==> src/rtl/output_writeback_scheduler_if.sv <==
// Handshake and SRAM write-port bundle between the convolution datapath, the
// write-back scheduler and the output SRAM.
interface output_writeback_scheduler_if;
  logic        wb_start;
  logic [11:0] base_addr;
  logic        result_valid;
  logic [15:0] result_data;
  logic        result_last;
  logic        result_ready;
  logic        wb_grant;
  logic [11:0] dut_sram_write_address;
  logic [15:0] dut_sram_write_data;
  logic        dut_sram_write_enable;
  logic        wb_busy;
  logic        wb_done;
  logic [11:0] word_count;

  modport master (
    output wb_start,
    output base_addr,
    output result_valid,
    output result_data,
    output result_last,
    output wb_grant,
    input  result_ready,
    input  dut_sram_write_address,
    input  dut_sram_write_data,
    input  dut_sram_write_enable,
    input  wb_busy,
    input  wb_done,
    input  word_count
  );

  modport slave (
    input  wb_start,
    input  base_addr,
    input  result_valid,
    input  result_data,
    input  result_last,
    input  wb_grant,
    output result_ready,
    output dut_sram_write_address,
    output dut_sram_write_data,
    output dut_sram_write_enable,
    output wb_busy,
    output wb_done,
    output word_count
  );
endinterface

==> src/rtl/output_writeback_scheduler.sv <==
// Buffers convolution results in a 4-deep FIFO and writes them to consecutive
// output SRAM addresses whenever the shared write port is granted.
//
// state | meaning
// IDLE  | waiting for wb_start; base address and counters loaded on start
// RUN   | accepting result words and writing them out
// DRAIN | last word accepted; emptying the FIFO into SRAM
// DONE  | one-cycle completion pulse, then back to IDLE
module output_writeback_scheduler (
  input  logic                         clk,
  input  logic                         reset_b,
  output_writeback_scheduler_if.slave  bus
);

  typedef enum logic [1:0] {
    IDLE  = 2'd0,
    RUN   = 2'd1,
    DRAIN = 2'd2,
    DONE  = 2'd3
  } state_t;

  state_t      state;
  state_t      state_nxt;

  logic [15:0] fifo_mem [4];
  logic [1:0]  rd_ptr;
  logic [1:0]  wr_ptr;
  logic [2:0]  occupancy;
  logic        fifo_empty;
  logic        fifo_full;

  logic [11:0] write_ptr;
  logic [11:0] wc;
  logic [11:0] addr_q;
  logic [15:0] data_q;
  logic        we_q;

  logic        start_pass;
  logic        ready_int;
  logic        push;
  logic        pop;
  logic        active;

  assign fifo_empty = (occupancy == 3'd0);
  assign fifo_full  = (occupancy == 3'd4);
  assign active     = (state == RUN) || (state == DRAIN);
  assign start_pass = (state == IDLE) && bus.wb_start;

  // Ready depends only on registered state, never on a same-cycle pop.
  assign ready_int  = (state == RUN) && !fifo_full;
  assign push       = ready_int && bus.result_valid;
  assign pop        = active && !fifo_empty && bus.wb_grant;

  always_ff @(posedge clk or negedge reset_b) begin
    if (!reset_b) begin
      state <= IDLE;
    end else begin
      state <= state_nxt;
    end
  end

  always_comb begin
    state_nxt = state;
    case (state)
      IDLE: begin
        if (bus.wb_start) begin
          state_nxt = RUN;
        end
      end
      RUN: begin
        if (push && bus.result_last) begin
          state_nxt = DRAIN;
        end
      end
      DRAIN: begin
        if (fifo_empty && !pop) begin
          state_nxt = DONE;
        end
      end
      DONE: begin
        state_nxt = IDLE;
      end
      default: begin
        state_nxt = IDLE;
      end
    endcase
  end

  // Storage needs no reset: pointers and occupancy define what is valid.
  always_ff @(posedge clk) begin
    if (push) begin
      fifo_mem[wr_ptr] <= bus.result_data;
    end
  end

  always_ff @(posedge clk or negedge reset_b) begin
    if (!reset_b) begin
      rd_ptr    <= 2'd0;
      wr_ptr    <= 2'd0;
      occupancy <= 3'd0;
    end else if (start_pass) begin
      rd_ptr    <= 2'd0;
      wr_ptr    <= 2'd0;
      occupancy <= 3'd0;
    end else begin
      if (push) begin
        wr_ptr <= wr_ptr + 2'd1;
      end
      if (pop) begin
        rd_ptr <= rd_ptr + 2'd1;
      end
      case ({push, pop})
        2'b10:   occupancy <= occupancy + 3'd1;
        2'b01:   occupancy <= occupancy - 3'd1;
        default: occupancy <= occupancy;
      endcase
    end
  end

  // Write pointer and word count wrap naturally at 12 bits.
  always_ff @(posedge clk or negedge reset_b) begin
    if (!reset_b) begin
      write_ptr <= 12'h000;
      wc        <= 12'h000;
      addr_q    <= 12'h000;
      data_q    <= 16'h0000;
      we_q      <= 1'b0;
    end else begin
      if (start_pass) begin
        write_ptr <= bus.base_addr;
        wc        <= 12'h000;
      end
      if (pop) begin
        we_q      <= 1'b1;
        addr_q    <= write_ptr;
        data_q    <= fifo_mem[rd_ptr];
        write_ptr <= write_ptr + 12'h001;
        wc        <= wc + 12'h001;
      end else begin
        we_q      <= 1'b0;
      end
    end
  end

  assign bus.result_ready           = ready_int;
  assign bus.dut_sram_write_address = addr_q;
  assign bus.dut_sram_write_data    = data_q;
  assign bus.dut_sram_write_enable  = we_q;
  assign bus.wb_busy                = active;
  assign bus.wb_done                = (state == DONE);
  assign bus.word_count             = wc;

endmodule
==> src/flat_wrapper.sv <==
// flat-port wrapper written by rule: the top's interface ports become plain ports
module output_writeback_scheduler_flat 
  (clk, reset_b, bus_wb_start, bus_base_addr, bus_result_valid, bus_result_data, bus_result_last, bus_wb_grant, bus_result_ready, bus_dut_sram_write_address, bus_dut_sram_write_data, bus_dut_sram_write_enable, bus_wb_busy, bus_wb_done, bus_word_count);
  output_writeback_scheduler_if bus_i ();
  input  logic clk;
  input  logic reset_b;
  input wire logic [$bits(bus_i.wb_start)-1:0] bus_wb_start;
  input wire logic [$bits(bus_i.base_addr)-1:0] bus_base_addr;
  input wire logic [$bits(bus_i.result_valid)-1:0] bus_result_valid;
  input wire logic [$bits(bus_i.result_data)-1:0] bus_result_data;
  input wire logic [$bits(bus_i.result_last)-1:0] bus_result_last;
  input wire logic [$bits(bus_i.wb_grant)-1:0] bus_wb_grant;
  output wire logic [$bits(bus_i.result_ready)-1:0] bus_result_ready;
  output wire logic [$bits(bus_i.dut_sram_write_address)-1:0] bus_dut_sram_write_address;
  output wire logic [$bits(bus_i.dut_sram_write_data)-1:0] bus_dut_sram_write_data;
  output wire logic [$bits(bus_i.dut_sram_write_enable)-1:0] bus_dut_sram_write_enable;
  output wire logic [$bits(bus_i.wb_busy)-1:0] bus_wb_busy;
  output wire logic [$bits(bus_i.wb_done)-1:0] bus_wb_done;
  output wire logic [$bits(bus_i.word_count)-1:0] bus_word_count;
  assign bus_i.wb_start = bus_wb_start;
  assign bus_i.base_addr = bus_base_addr;
  assign bus_i.result_valid = bus_result_valid;
  assign bus_i.result_data = bus_result_data;
  assign bus_i.result_last = bus_result_last;
  assign bus_i.wb_grant = bus_wb_grant;
  assign bus_result_ready = bus_i.result_ready;
  assign bus_dut_sram_write_address = bus_i.dut_sram_write_address;
  assign bus_dut_sram_write_data = bus_i.dut_sram_write_data;
  assign bus_dut_sram_write_enable = bus_i.dut_sram_write_enable;
  assign bus_wb_busy = bus_i.wb_busy;
  assign bus_wb_done = bus_i.wb_done;
  assign bus_word_count = bus_i.word_count;
  output_writeback_scheduler u_core (.clk(clk), .reset_b(reset_b), .bus(bus_i));
endmodule
==> config.mk <==
export PLATFORM = asap7
export DESIGN_NAME = output_writeback_scheduler_flat
export DESIGN_NICKNAME = d
export VERILOG_FILES = /design/src/rtl/output_writeback_scheduler_if.sv /design/src/rtl/output_writeback_scheduler.sv /design/src/flat_wrapper.sv
export SDC_FILE = /design/constraint.sdc
export NUM_CORES = 1
export LEC_CHECK = 0
export ABC_AREA = 1
export BUFFER_PORTS_ARGS = -buffer_cell BUFx2_ASAP7_75t_R
export CORE_ASPECT_RATIO = 1.2
export CORE_MARGIN = 1
export CORE_UTILIZATION = 60
export CORNER = TC
export DETAILED_ROUTE_END_ITERATION = 8
export PLACE_DENSITY = 0.83
export SKIP_CTS_REPAIR_TIMING = 1
export SYNTH_ARGS = -nofsm -noshare
export SYNTH_HDL_FRONTEND = slang
export SYNTH_SLANG_ARGS = --single-unit
==> constraint.sdc <==
# times in ps, capacitances in fF
create_clock -name clk -period 659 [get_ports clk]
set_input_delay 65.9 -clock clk [delete_from_list [all_inputs] [get_ports clk]]
set_output_delay 65.9 -clock clk [all_outputs]
set_load 2 [all_outputs]
==> results of run 1 <==
registers in the layout, indices dropped and copies added (netlist names):
name                               cells
u_core.bus.dut_sram_write_address     12
u_core.bus.dut_sram_write_data        16
u_core.bus.dut_sram_write_enable       1
u_core.bus.word_count                 12
u_core.fifo_mem                       64
u_core.occupancy                       3
u_core.rd_ptr                          2
u_core.state                           2
u_core.wr_ptr                          2
u_core.write_ptr                      12
cell families (layout without fill, tap and decap cells):
group                     count (synthesis)  after routing  synth area share
AOI/OAI and AO/OA                       228            228             0.253
xor gates and xnor gates                  6              6            0.0111
buffers and inverters                   105            181            0.0776
DFF                                     126            126             0.478
other                                     1             62          0.000496
and+or+nand+nor                         164            164             0.179
layout make-up:
| type | instances | share of cell area |
|---|---|---|
| multi-input cells | 398 | 0.383 |
| repair buffers | 82 | 0.0593 |
| clock inverters | 10 | 0.0121 |
| well taps | 96 | 0.0274 |
| flip-flops and latches | 126 | 0.413 |
| inverters | 67 | 0.0290 |
| tie cells | 62 | 0.0266 |
| clock buffers | 22 | 0.0490 |
cells in the mapped netlist, drive strengths merged, types with 6 or more instances:
master / count / area share
AO21: 159 / 0.16
NOR2: 97 / 0.099
INV: 67 / 0.034
DFFHQN: 64 / 0.21
DFFASRHQN: 62 / 0.27
BUF: 38 / 0.044
OAI21: 34 / 0.045
NAND2: 22 / 0.022
AOI21: 18 / 0.024
AND3: 14 / 0.018
AND2: 10 / 0.0099
OR3: 9 / 0.0089
NAND3: 8 / 0.016
XOR2: 6 / 0.011
per-layer routing:
| metal | track usage | vias up |
|---|---|---|
| M7 | 0 | - |
| M6 | 0 | 0 |
| M5 | 0.0283 | 0 |
| M4 | 0.0304 | 52 |
| M3 | 0.220 | 346 |
| M2 | 0.215 | 3206 |
| M1 | - | 2263 |
per-stage QoR:
step                      total power [W]  setup slack (ps)
after floorplan                  0.000950               378
after global placement            0.00100               277
after detailed placement          0.00101               272
after CTS                         0.00128               275
after global routing              0.00133               261
final                             0.00128               273
critical path, stage by stage, from the launching register on:
cell and delay, ps:
DFFASRHQNx1 83, XOR2x2 53, INVx2 15, NOR2x2 57, BUFx3 70, XOR2x1 36, XOR2x2 32, NOR2x1 10
worst max-delay path by stage:
stage / to / cells after the start / slack, ps / from
finish: u_core.occupancy[0]$_DFFE_PN0P_ / 7 / 273 / u_core.state[0]$_DFFE_PN0P_
global route: u_core.occupancy[0]$_DFFE_PN0P_ / 7 / 261 / u_core.state[0]$_DFFE_PN0P_
CTS: u_core.occupancy[0]$_DFFE_PN0P_ / 7 / 275 / u_core.state[0]$_DFFE_PN0P_
detailed placement: u_core.occupancy[0]$_DFFE_PN0P_ / 7 / 272 / u_core.state[0]$_DFFE_PN0P_
global placement: u_core.occupancy[0]$_DFFE_PN0P_ / 7 / 277 / u_core.state[0]$_DFFE_PN0P_
floorplan: u_core.bus.word_count[6]$_DFFE_PN0P_ / 7 / 378 / u_core.state[0]$_DFFE_PN0P_
report_power, final:
part           total (W)  internal, W  switching [W]
sequential      0.000485     0.000398      0.0000872
clock           0.000275     0.000170       0.000105
combinational   0.000523     0.000247       0.000276
==> impl_metrics.csv, run 1 <==
group,metric,value,unit
power_and_ir_drop,power.ir.vdd_worst,5.18,mV
synth,synthesis.area,88.2,sq um
route,ant_nets,0,
placed_design,dp.final_hpwl,1050,um
clock_network,cts_inserted_buffers,17,
min_path,min_to,"u_core.write_ptr[4]$_DFFE_PN0P_",
placed_design,place_area,95.8,sq um
route,wire_per_inst,1.85,um
route,drt-initial-drc-count,107,
synth,ys_dominant_reg_cell,"DFFHQNx1",
worst_setup_path,worstSetupStartpointType,"register",
timing,tns,0,ps
synth,synth_area_per_cell,0.140,sq um
min_path,min_delay_src,"bus_base_addr[4]",
die,placement_rows,48,
timing,fin_worst_hold_slack,4.65,ps
run_status,outcome,"finished, final reports clean",
power_and_ir_drop,power_density,12600,nW/um^2
placed_design,io_buffers,77,
grt,track_usage,0.102,
timing,fin_crit,386,ps
worst_setup_path,cp_data_arrival_time,451,ps
placed_design,replace_congestion,0.524,
finish,final_core_util,0.715,
timing,setup-violations-final,0,
finish,num_antenna_cells,0,
route,detail_route.first_pass.iterations,3,
synth,yosys_register_bits,126,
die,num_io_pins,78,
route,vias,5867,
min_path,min_path_cells,3,
synth,postSynth.asyncResetShare,0.492,
timing,hold_viol,0,
worst_setup_path,reg2reg_depth,7,
clock_network,cts_clock_pin_slew_for_the_worst_setup_and_hold_paths,16,ps
route,m4WireLength,158,um
finish,layout_common_cells,"146 x AO21x1, 93 x NOR2x1, 77 x BUFx2",
timing,timing.final.max_slew_violations,0,
power_and_ir_drop,leakage_power_of_the_design,73.3,nW
route,vias_per_cell,6.80,
finish,sequential_cell_area,42.2,sq um
die,die_height,15.3,um
timing,finalCritPeriodShare,0.586,
route,route.m3.wl,854,um
finish,final_cell_count_no_fill,863,
timing,clock_skew,5.22,ps
timing,tightest_slew,244,ps
worst_setup_path,required,724,ps
timing,fmax,2.59,GHz
die,floorplan.core_area,143,sq um
finish,postLayoutCellArea,102,sq um
grt,grt_start_max_net_pins,63,
job,max_cap_viol_count,0,
clock_network,tritoncts,"built",
die,width_of_the_chip,13.1,um
placed_design,dp_cells,831,
route,drt_drc_violations_left,0,
die,floorplan.die_area,200,sq um
finish,drive_above_1_share,0.207,
worst_setup_path,reg2reg_slack,273,ps
worst_setup_path,worst-setup-path-type,"register to register",
worst_setup_path,worstReg2RegEnd,"u_core.occupancy[0]$_DFFE_PN0P_",
grt,grt_pass1_wl,2640,um
route,total_length_of_routed_wires,1590,um
clock_network,clkSinkCount,126,
route,wl_m2,535,um
min_path,timing.hold.worst.class,"primary input to register",
finish,finalNetCount,788,
synth,syn_inst,630,
finish,most_frequent_standard_cell_in_the_layout_excluding_fill_and_tap_cells,"AO21x1",
finish,area_growth_syn_to_layout,15.7,%
synth,sequential_cell_area_fraction_in_the_yosys_report,0.478,
die,initial_core_util,0.618,
clock_network,ctsHtreeMaxLevel,4,
clock_network,clock_path_buffers,2,
grt,first_global_vias,5755,
timing,unrepaired_setup_endpoints_after_global_routing,"false",
finish,fill_cells,721,
worst_setup_path,setup.worst_path.end_class,"register",
route,routed.top_layer,"M5",
worst_setup_path,worst-path-max-fanout,29,
synth,synth-warning-count,1,
finish,multi_input_comb_area,39.1,sq um
clock_network,worstSkewPairLatency,83,ps
grt,gr-total-overflow,0,
synth,synth_cell_types,36,
clock_network,cts_root_buf,"BUFx4",
timing,timing.slew.headroom,0.237,
worst_setup_path,r2r-start,"u_core.state[0]$_DFFE_PN0P_",
(Power assumes the default switching activity.)
==> inputs of run 2 (changes only) <==
Settings changed: ABC_AREA 1 to 0, CORE_UTILIZATION 60 to 59, PLACE_DENSITY 0.83 to 0.82.
Clock period 659 ps to 380 ps, I/O delays scaled along.
==> run 2 against run 1 <==
  * Critical path depth did not move
  * Count of clock-buffer cells in the layout is 5 higher
  * Cell count grew 8.9%
==> impl_metrics.csv, run 2 <==
group,metric,value,unit
run_status,outcome,"finished, final reports clean",
worst_setup_path,cp_cell_sequence,"XNOR2x1, OR3x1, INVx2, BUFx6f, OA21x2, OA21x2, AO21x1",
synth,ys_top_cells_by_count,"103 x INVx1, 77 x AO21x1, 65 x NAND2x1",
route,drt_drc_violations_left,0,
worst_setup_path,reg2reg_depth,7,
synth,synth_area_per_cell,0.134,sq um
timing,tns,0,ps
route,vias_per_cell,6.52,
synth,post_synth_main_area_contributors,"DFFASRHQNx1 27%, DFFHQNx1 21%, AO21x1 7.8%",
timing,clock_skew,5.09,ps
route,total_length_of_routed_wires,1570,um
worst_setup_path,critPathMostFrequentCell,"OA21x2",
worst_setup_path,critical_path.slowest_cell,"DFFASRHQNx1",
timing,hold_viol,0,
clock_network,cts_inserted_buffers,17,
placed_design,dp_slack,62.5,ps
clock_network,clkSinkCount,126,
finish,most_frequent_standard_cell_in_the_layout_excluding_fill_and_tap_cells,"BUFx2",
worst_setup_path,worstReg2RegEnd,"u_core.bus.word_count[2]$_DFFE_PN0P_",
die,initial_core_util,0.608,
worst_setup_path,worst-path-buf-inv,2,
placed_design,dp.final_hpwl,1060,um
grt,grt_start_max_net_pins,50,
timing,unrepaired_setup_endpoints_after_global_routing,"false",
grt,track_usage,0.0965,
placed_design,io_buffers,77,
worst_setup_path,required,442,ps
clock_network,ctsHtreeMaxLevel,4,
route,drt-initial-drc-count,92,
placed_design,dp_cells,857,
finish,area_growth_syn_to_layout,21.4,%
synth,synthesis.area,86.8,sq um
worst_setup_path,cp_data_arrival_time,387,ps
worst_setup_path,critical-path-top-delay-family,"buffers and inverters",
worst_setup_path,worstSetupStartpointType,"register",
worst_setup_path,timing.critical_path.from,"u_core.state[1]$_DFFE_PN0P_",
synth,yosysMostFrequentCell,"INVx1",
synth,synth-warning-count,1,
timing,timing.final.max_slew_violations,0,
clock_network,cts_clock_pin_slew_for_the_worst_setup_and_hold_paths,13,ps
die,placement_rows,48,
clock_network,cts_root_buf,"BUFx4",
worst_setup_path,worstSetupEndpoint,"u_core.bus.word_count[2]$_DFFE_PN0P_",
worst_setup_path,r2r-start,"u_core.state[1]$_DFFE_PN0P_",
grt,first_global_vias,5537,
min_path,timing.hold.worst.class,"primary input to asynchronous set/reset pin",
clock_network,clock_path_buffers,2,
route,vias,6132,
die,die_height,15.3,um
synth,postSynth.asyncResetShare,0.492,
timing,fmax,3.07,GHz
finish,fill_cells,721,
die,num_io_pins,78,
job,max_cap_viol_count,0,
grt,grt_pass1_wl,2500,um
die,width_of_the_chip,13.1,um
finish,layout_common_cells,"131 x BUFx2, 104 x INVx1, 77 x AO21x1",
worst_setup_path,reg2reg_slack,55,ps
timing,tightest_slew,229,ps
power_and_ir_drop,power.ir.vdd_worst,9.92,mV
die,floorplan.core_area,143,sq um
synth,synth.top_cell.area_share,0.271,
timing,finalCritPeriodShare,0.856,
clock_network,worstSkewPairLatency,83,ps
synth,ys_dominant_reg_cell,"DFFHQNx1",
synth,syn_inst,646,
timing,setup-violations-final,0,
worst_setup_path,critPathMaxStageDelay,80,ps
finish,drive_above_1_share,0.357,
timing,timing.slew.headroom,0.283,
finish,largest-register,"u_core.fifo_mem",
timing,fin_crit,325,ps
power_and_ir_drop,power_density,20900,nW/um^2
finish,final_cell_count_no_fill,940,
synth,yosys_register_bits,126,
route,detail_route.first_pass.iterations,4,
clock_network,tritoncts,"built",
synth,sequential_cell_area_fraction_in_the_yosys_report,0.486,
die,floorplan.die_area,200,sq um
worst_setup_path,worst-setup-path-type,"register to register",
worst_setup_path,worst-path-max-fanout,21,
placed_design,replace_congestion,0.549,
grt,gr-total-overflow,0,
synth,synth_top_cell_by_area,"DFFASRHQNx1",
finish,num_antenna_cells,0,
power_and_ir_drop,leakage_power_of_the_design,79.8,nW
timing,finalWorstSetupSlack,54.6,ps
synth,synth_cell_types,33,
route,ant_nets,0,
finish,largest_register_ff_count,64,
worst_setup_path,setup.worst_path.end_class,"register",
route,wire_per_inst,1.67,um
finish,finalNetCount,865,
worst_setup_path,critical_path_cell_count,7,
## run 2: worst min path at each step
| stage | endpoint | slack [ps] | cells after the start |
|---|---|---|---|
| 3_3_place_gp | u_core.bus.dut_sram_write_data[5]$_DFFE_PN0P_ | 58 | 1 |
| 4_1_cts | u_core.fifo_mem[1][10]$_DFFE_PP_ | -22 | 2 |
| 6_report | u_core.bus.word_count[7]$_DFFE_PN0P_ | 4 | 2 |
| 5_1_grt | u_core.write_ptr[10]$_DFFE_PN0P_ | 0.2 | 3 |
| 2_1_floorplan | u_core.bus.dut_sram_write_address[0]$_DFFE_PN0P_ | 17 | 0 |
| 3_5_place_dp | u_core.write_ptr[11]$_DFFE_PN0P_ | 59 | 1 |
## run 2: cell families after synthesis
family,synth area share
simple gates,0.178
other cells,0.000504
buf+inv,0.0865
flops,0.486
xor+xnor,0.00941
compound gates,0.240
## run 2: cell type report
type                            instances  area, sq um  area share
Timing Repair Buffer                  142         10.8       0.103
Clock buffer                           27         4.90      0.0465
Sequential cell                       126         42.2       0.400
Tap cell                               96         2.80      0.0266
Inverter                              104         4.58      0.0434
Clock inverter                          5        0.306     0.00290
Tie cell                               62         2.71      0.0257
Multi-Input combinational cell        378         37.1       0.352
## run 2: stage by stage
step | total power [W] | instance area, sq um | hold slack (ps) | utilization
after floorplan | 0.00164 | 89.5 | 16.8 | -
after CTS | 0.00220 | 102 | -21.9 | 0.712
final | 0.00220 | 105 | 4.12 | 0.738
after global routing | 0.00228 | 105 | 0.223 | 0.738
after detailed placement | 0.00179 | 96.5 | 58.5 | 0.676
after global placement | 0.00177 | 96.5 | 58.2 | 0.676
## run 2: power breakdown
group	internal, W	leakage, nW	total [W]	switching [W]
Clock	0.000262	7.39	0.000413	0.000151
Sequential	0.000706	25.2	0.000862	0.000156
Combinational	0.000493	47.2	0.000928	0.000435
Total	0.00146	79.8	0.00220	0.000743
## run 2: routing by layer
metal	vias up	wire, um	GRT usage
M7	-	0	0
M6	0	0	0
M5	0	45	0.0329
M4	54	150	0.0293
M3	329	815	0.203
M2	3323	556	0.206
M1	2426	-	-
==> inputs of run 3 (changes only) <==
Settings changed: CAP_MARGIN from default to 25, CORE_ASPECT_RATIO 1.2 to 1.75, HOLD_SLACK_MARGIN from default to 6.0.
==> run 3 against run 2 <==
  * Cell count rose by 2.9%
  * Sequential power barely moved
  * Register-to-register slack barely moved
  * Worst setup slack got worse by 1.2 ps
  * Clock skew rose by 0.51 ps
  * Sequential share of layout area fell by 0.27 points
  * Critical path type unchanged
  * Largest power group unchanged
  * Highest routed layer unchanged
==> impl_metrics.csv, run 3 (same netlist as run 2, synthesis figures left out) <==
group,metric,value,unit
die,die_height,18.0,um
timing,fin_crit,327,ps
timing,unrepaired_setup_endpoints_after_global_routing,"false",
grt,gr-total-overflow,0,
worst_setup_path,worst-path-max-fanout,32,
power_and_ir_drop,power_density,20700,nW/um^2
finish,drive_above_1_share,0.363,
clock_network,cts_clock_pin_slew_for_the_worst_setup_and_hold_paths,15,ps
timing,tightest_slew,192,ps
clock_network,cts_inserted_buffers,17,
route,vias,6167,
route,vias_per_cell,6.38,
finish,final_core_util,0.730,
clock_network,tritoncts,"built",
clock_network,clock_path_buffers,2,
timing,fmax,3.06,GHz
finish,num_antenna_cells,0,
worst_setup_path,cp_data_arrival_time,402,ps
job,max_cap_viol_count,0,
clock_network,clkSinkCount,126,
min_path,timing.hold.worst.class,"primary input to register",
die,num_io_pins,78,
timing,timing.slew.headroom,0.401,
grt,grt_pass1_wl,2590,um
route,drt_drc_violations_left,0,
timing,hold_viol,0,
grt,grt_util_m2,0.194,
clock_network,ctsHtreeMaxLevel,4,
finish,layout_common_cells,"135 x BUFx2, 102 x INVx1, 77 x AO21x1",
die,floorplan.die_area,202,sq um
clock_network,cts_root_buf,"BUFx4",
route,ant_nets,0,
placed_design,io_buffers,77,
route,drt-initial-drc-count,168,
route,detail_route.first_pass.iterations,4,
grt,grt_busiest_layer,"M3",
finish,largest-register,"u_core.fifo_mem",
timing,tns,0,ps
worst_setup_path,required,455,ps
grt,grt_start_max_net_pins,56,
finish,largest_register_ff_count,64,
die,width_of_the_chip,11.2,um
timing,finalCritPeriodShare,0.859,
power_and_ir_drop,power.ir.vdd_worst,6.27,mV
timing,timing.final.max_slew_violations,0,
die,floorplan.core_area,145,sq um
timing,setup-violations-final,0,
finish,finalNetCount,870,
run_status,outcome,"finished, final reports clean",
clock_network,worstSkewPairLatency,82,ps
power_and_ir_drop,leakage_power_of_the_design,79.6,nW
finish,most_frequent_standard_cell_in_the_layout_excluding_fill_and_tap_cells,"BUFx2",
placed_design,replace_congestion,0.574,
route,wire_per_inst,1.67,um
route,total_length_of_routed_wires,1610,um
timing,clock_skew,5.60,ps
worst_setup_path,worstSetupStartpointType,"register",
grt,use_m4,0.0288,
die,placement_rows,59,
worst_setup_path,worst-setup-path-type,"register to register",
finish,fill_cells,731,
finish,area_growth_syn_to_layout,22.3,%
grt,first_global_vias,5720,
worst_setup_path,setup.worst_path.end_class,"register",
placed_design,dp.final_hpwl,1100,um
grt,use_m3,0.225,
die,initial_core_util,0.597,
grt,track_usage,0.0984,
run 3: cell types whose count changed in the layout (fill, tap and decap cells not counted), sizes merged:
| cell | before | now |
|---|---|---|
| BUF | 169 | 168 |
| INV | 109 | 115 |
run 3: metal layers:
layer  wire (um)  vias up
M2           524     3340
M1             -     2436
M3           908      336
M7             0        -
M4           132       55
M6             0        0
M5            46        0
run 3: layout make-up:
class,instances,area (sq um),area share
multi-input cells,378,37.1,0.349
inverters,104,4.58,0.0431
well taps,118,3.44,0.0324
flip-flops and latches,126,42.2,0.397
tie cells,62,2.71,0.0256
clock buffers,21,4.02,0.0379
repair buffers,147,11.1,0.105
clock inverters,11,0.977,0.00920
run 3: worst paths after layout:
| kind | startpoint | endpoint | slack (ps) | cells after the start |
|---|---|---|---|---|
| setup / recovery | u_core.state[1]$_DFFE_PN0P_ | u_core.fifo_mem[0][4]$_DFFE_PP_ | 53 | 7 |
| hold / removal | bus_result_last | u_core.state[0]$_DFFE_PN0P_ | 9 | 4 |
| setup reg to reg | u_core.state[1]$_DFFE_PN0P_ | u_core.fifo_mem[0][4]$_DFFE_PP_ | 53 | 7 |
| hold reg to reg | u_core.write_ptr[11]$_DFFE_PN0P_ | u_core.write_ptr[11]$_DFFE_PN0P_ | 58 | 1 |
| max in group asynchronous | reset_b | u_core.bus.dut_sram_write_address[10]$_DFFE_PN0P_ | 284 | 5 |
| min in group asynchronous | reset_b | u_core.bus.word_count[9]$_DFFE_PN0P_ | 14 | 5 |
run 3: power breakdown:
group	total, W	switching, W	internal (W)
Sequential	0.000860	0.000155	0.000705
Clock	0.000400	0.000169	0.000231
Combinational	0.000935	0.000443	0.000492
Total	0.00219	0.000767	0.00143
run 3: critical path, stage by stage (launching register included):
cell and delay [ps]:
DFFASRHQNx1 81, INVx1 34, AO211x2 36, INVx2 17
AND4x1 34, BUFx3 56, NOR2x1 23, AO21x1 26
run 3: stage by stage:
step / hold slack, ps / std cells / setup slack, ps / total power [W] / area (sq um)
global placement: 37.7 / 878 / 72.0 / 0.00177 / 97.0
CTS: -50.2 / 910 / 57.1 / 0.00219 / 102
global route: 5.75 / 967 / 45.3 / 0.00227 / 106
floorplan: 16.8 / 707 / 85.5 / 0.00164 / 89.5
finish: 8.72 / 967 / 53.4 / 0.00219 / 106
detailed placement: 38.0 / 878 / 66.2 / 0.00179 / 97.0
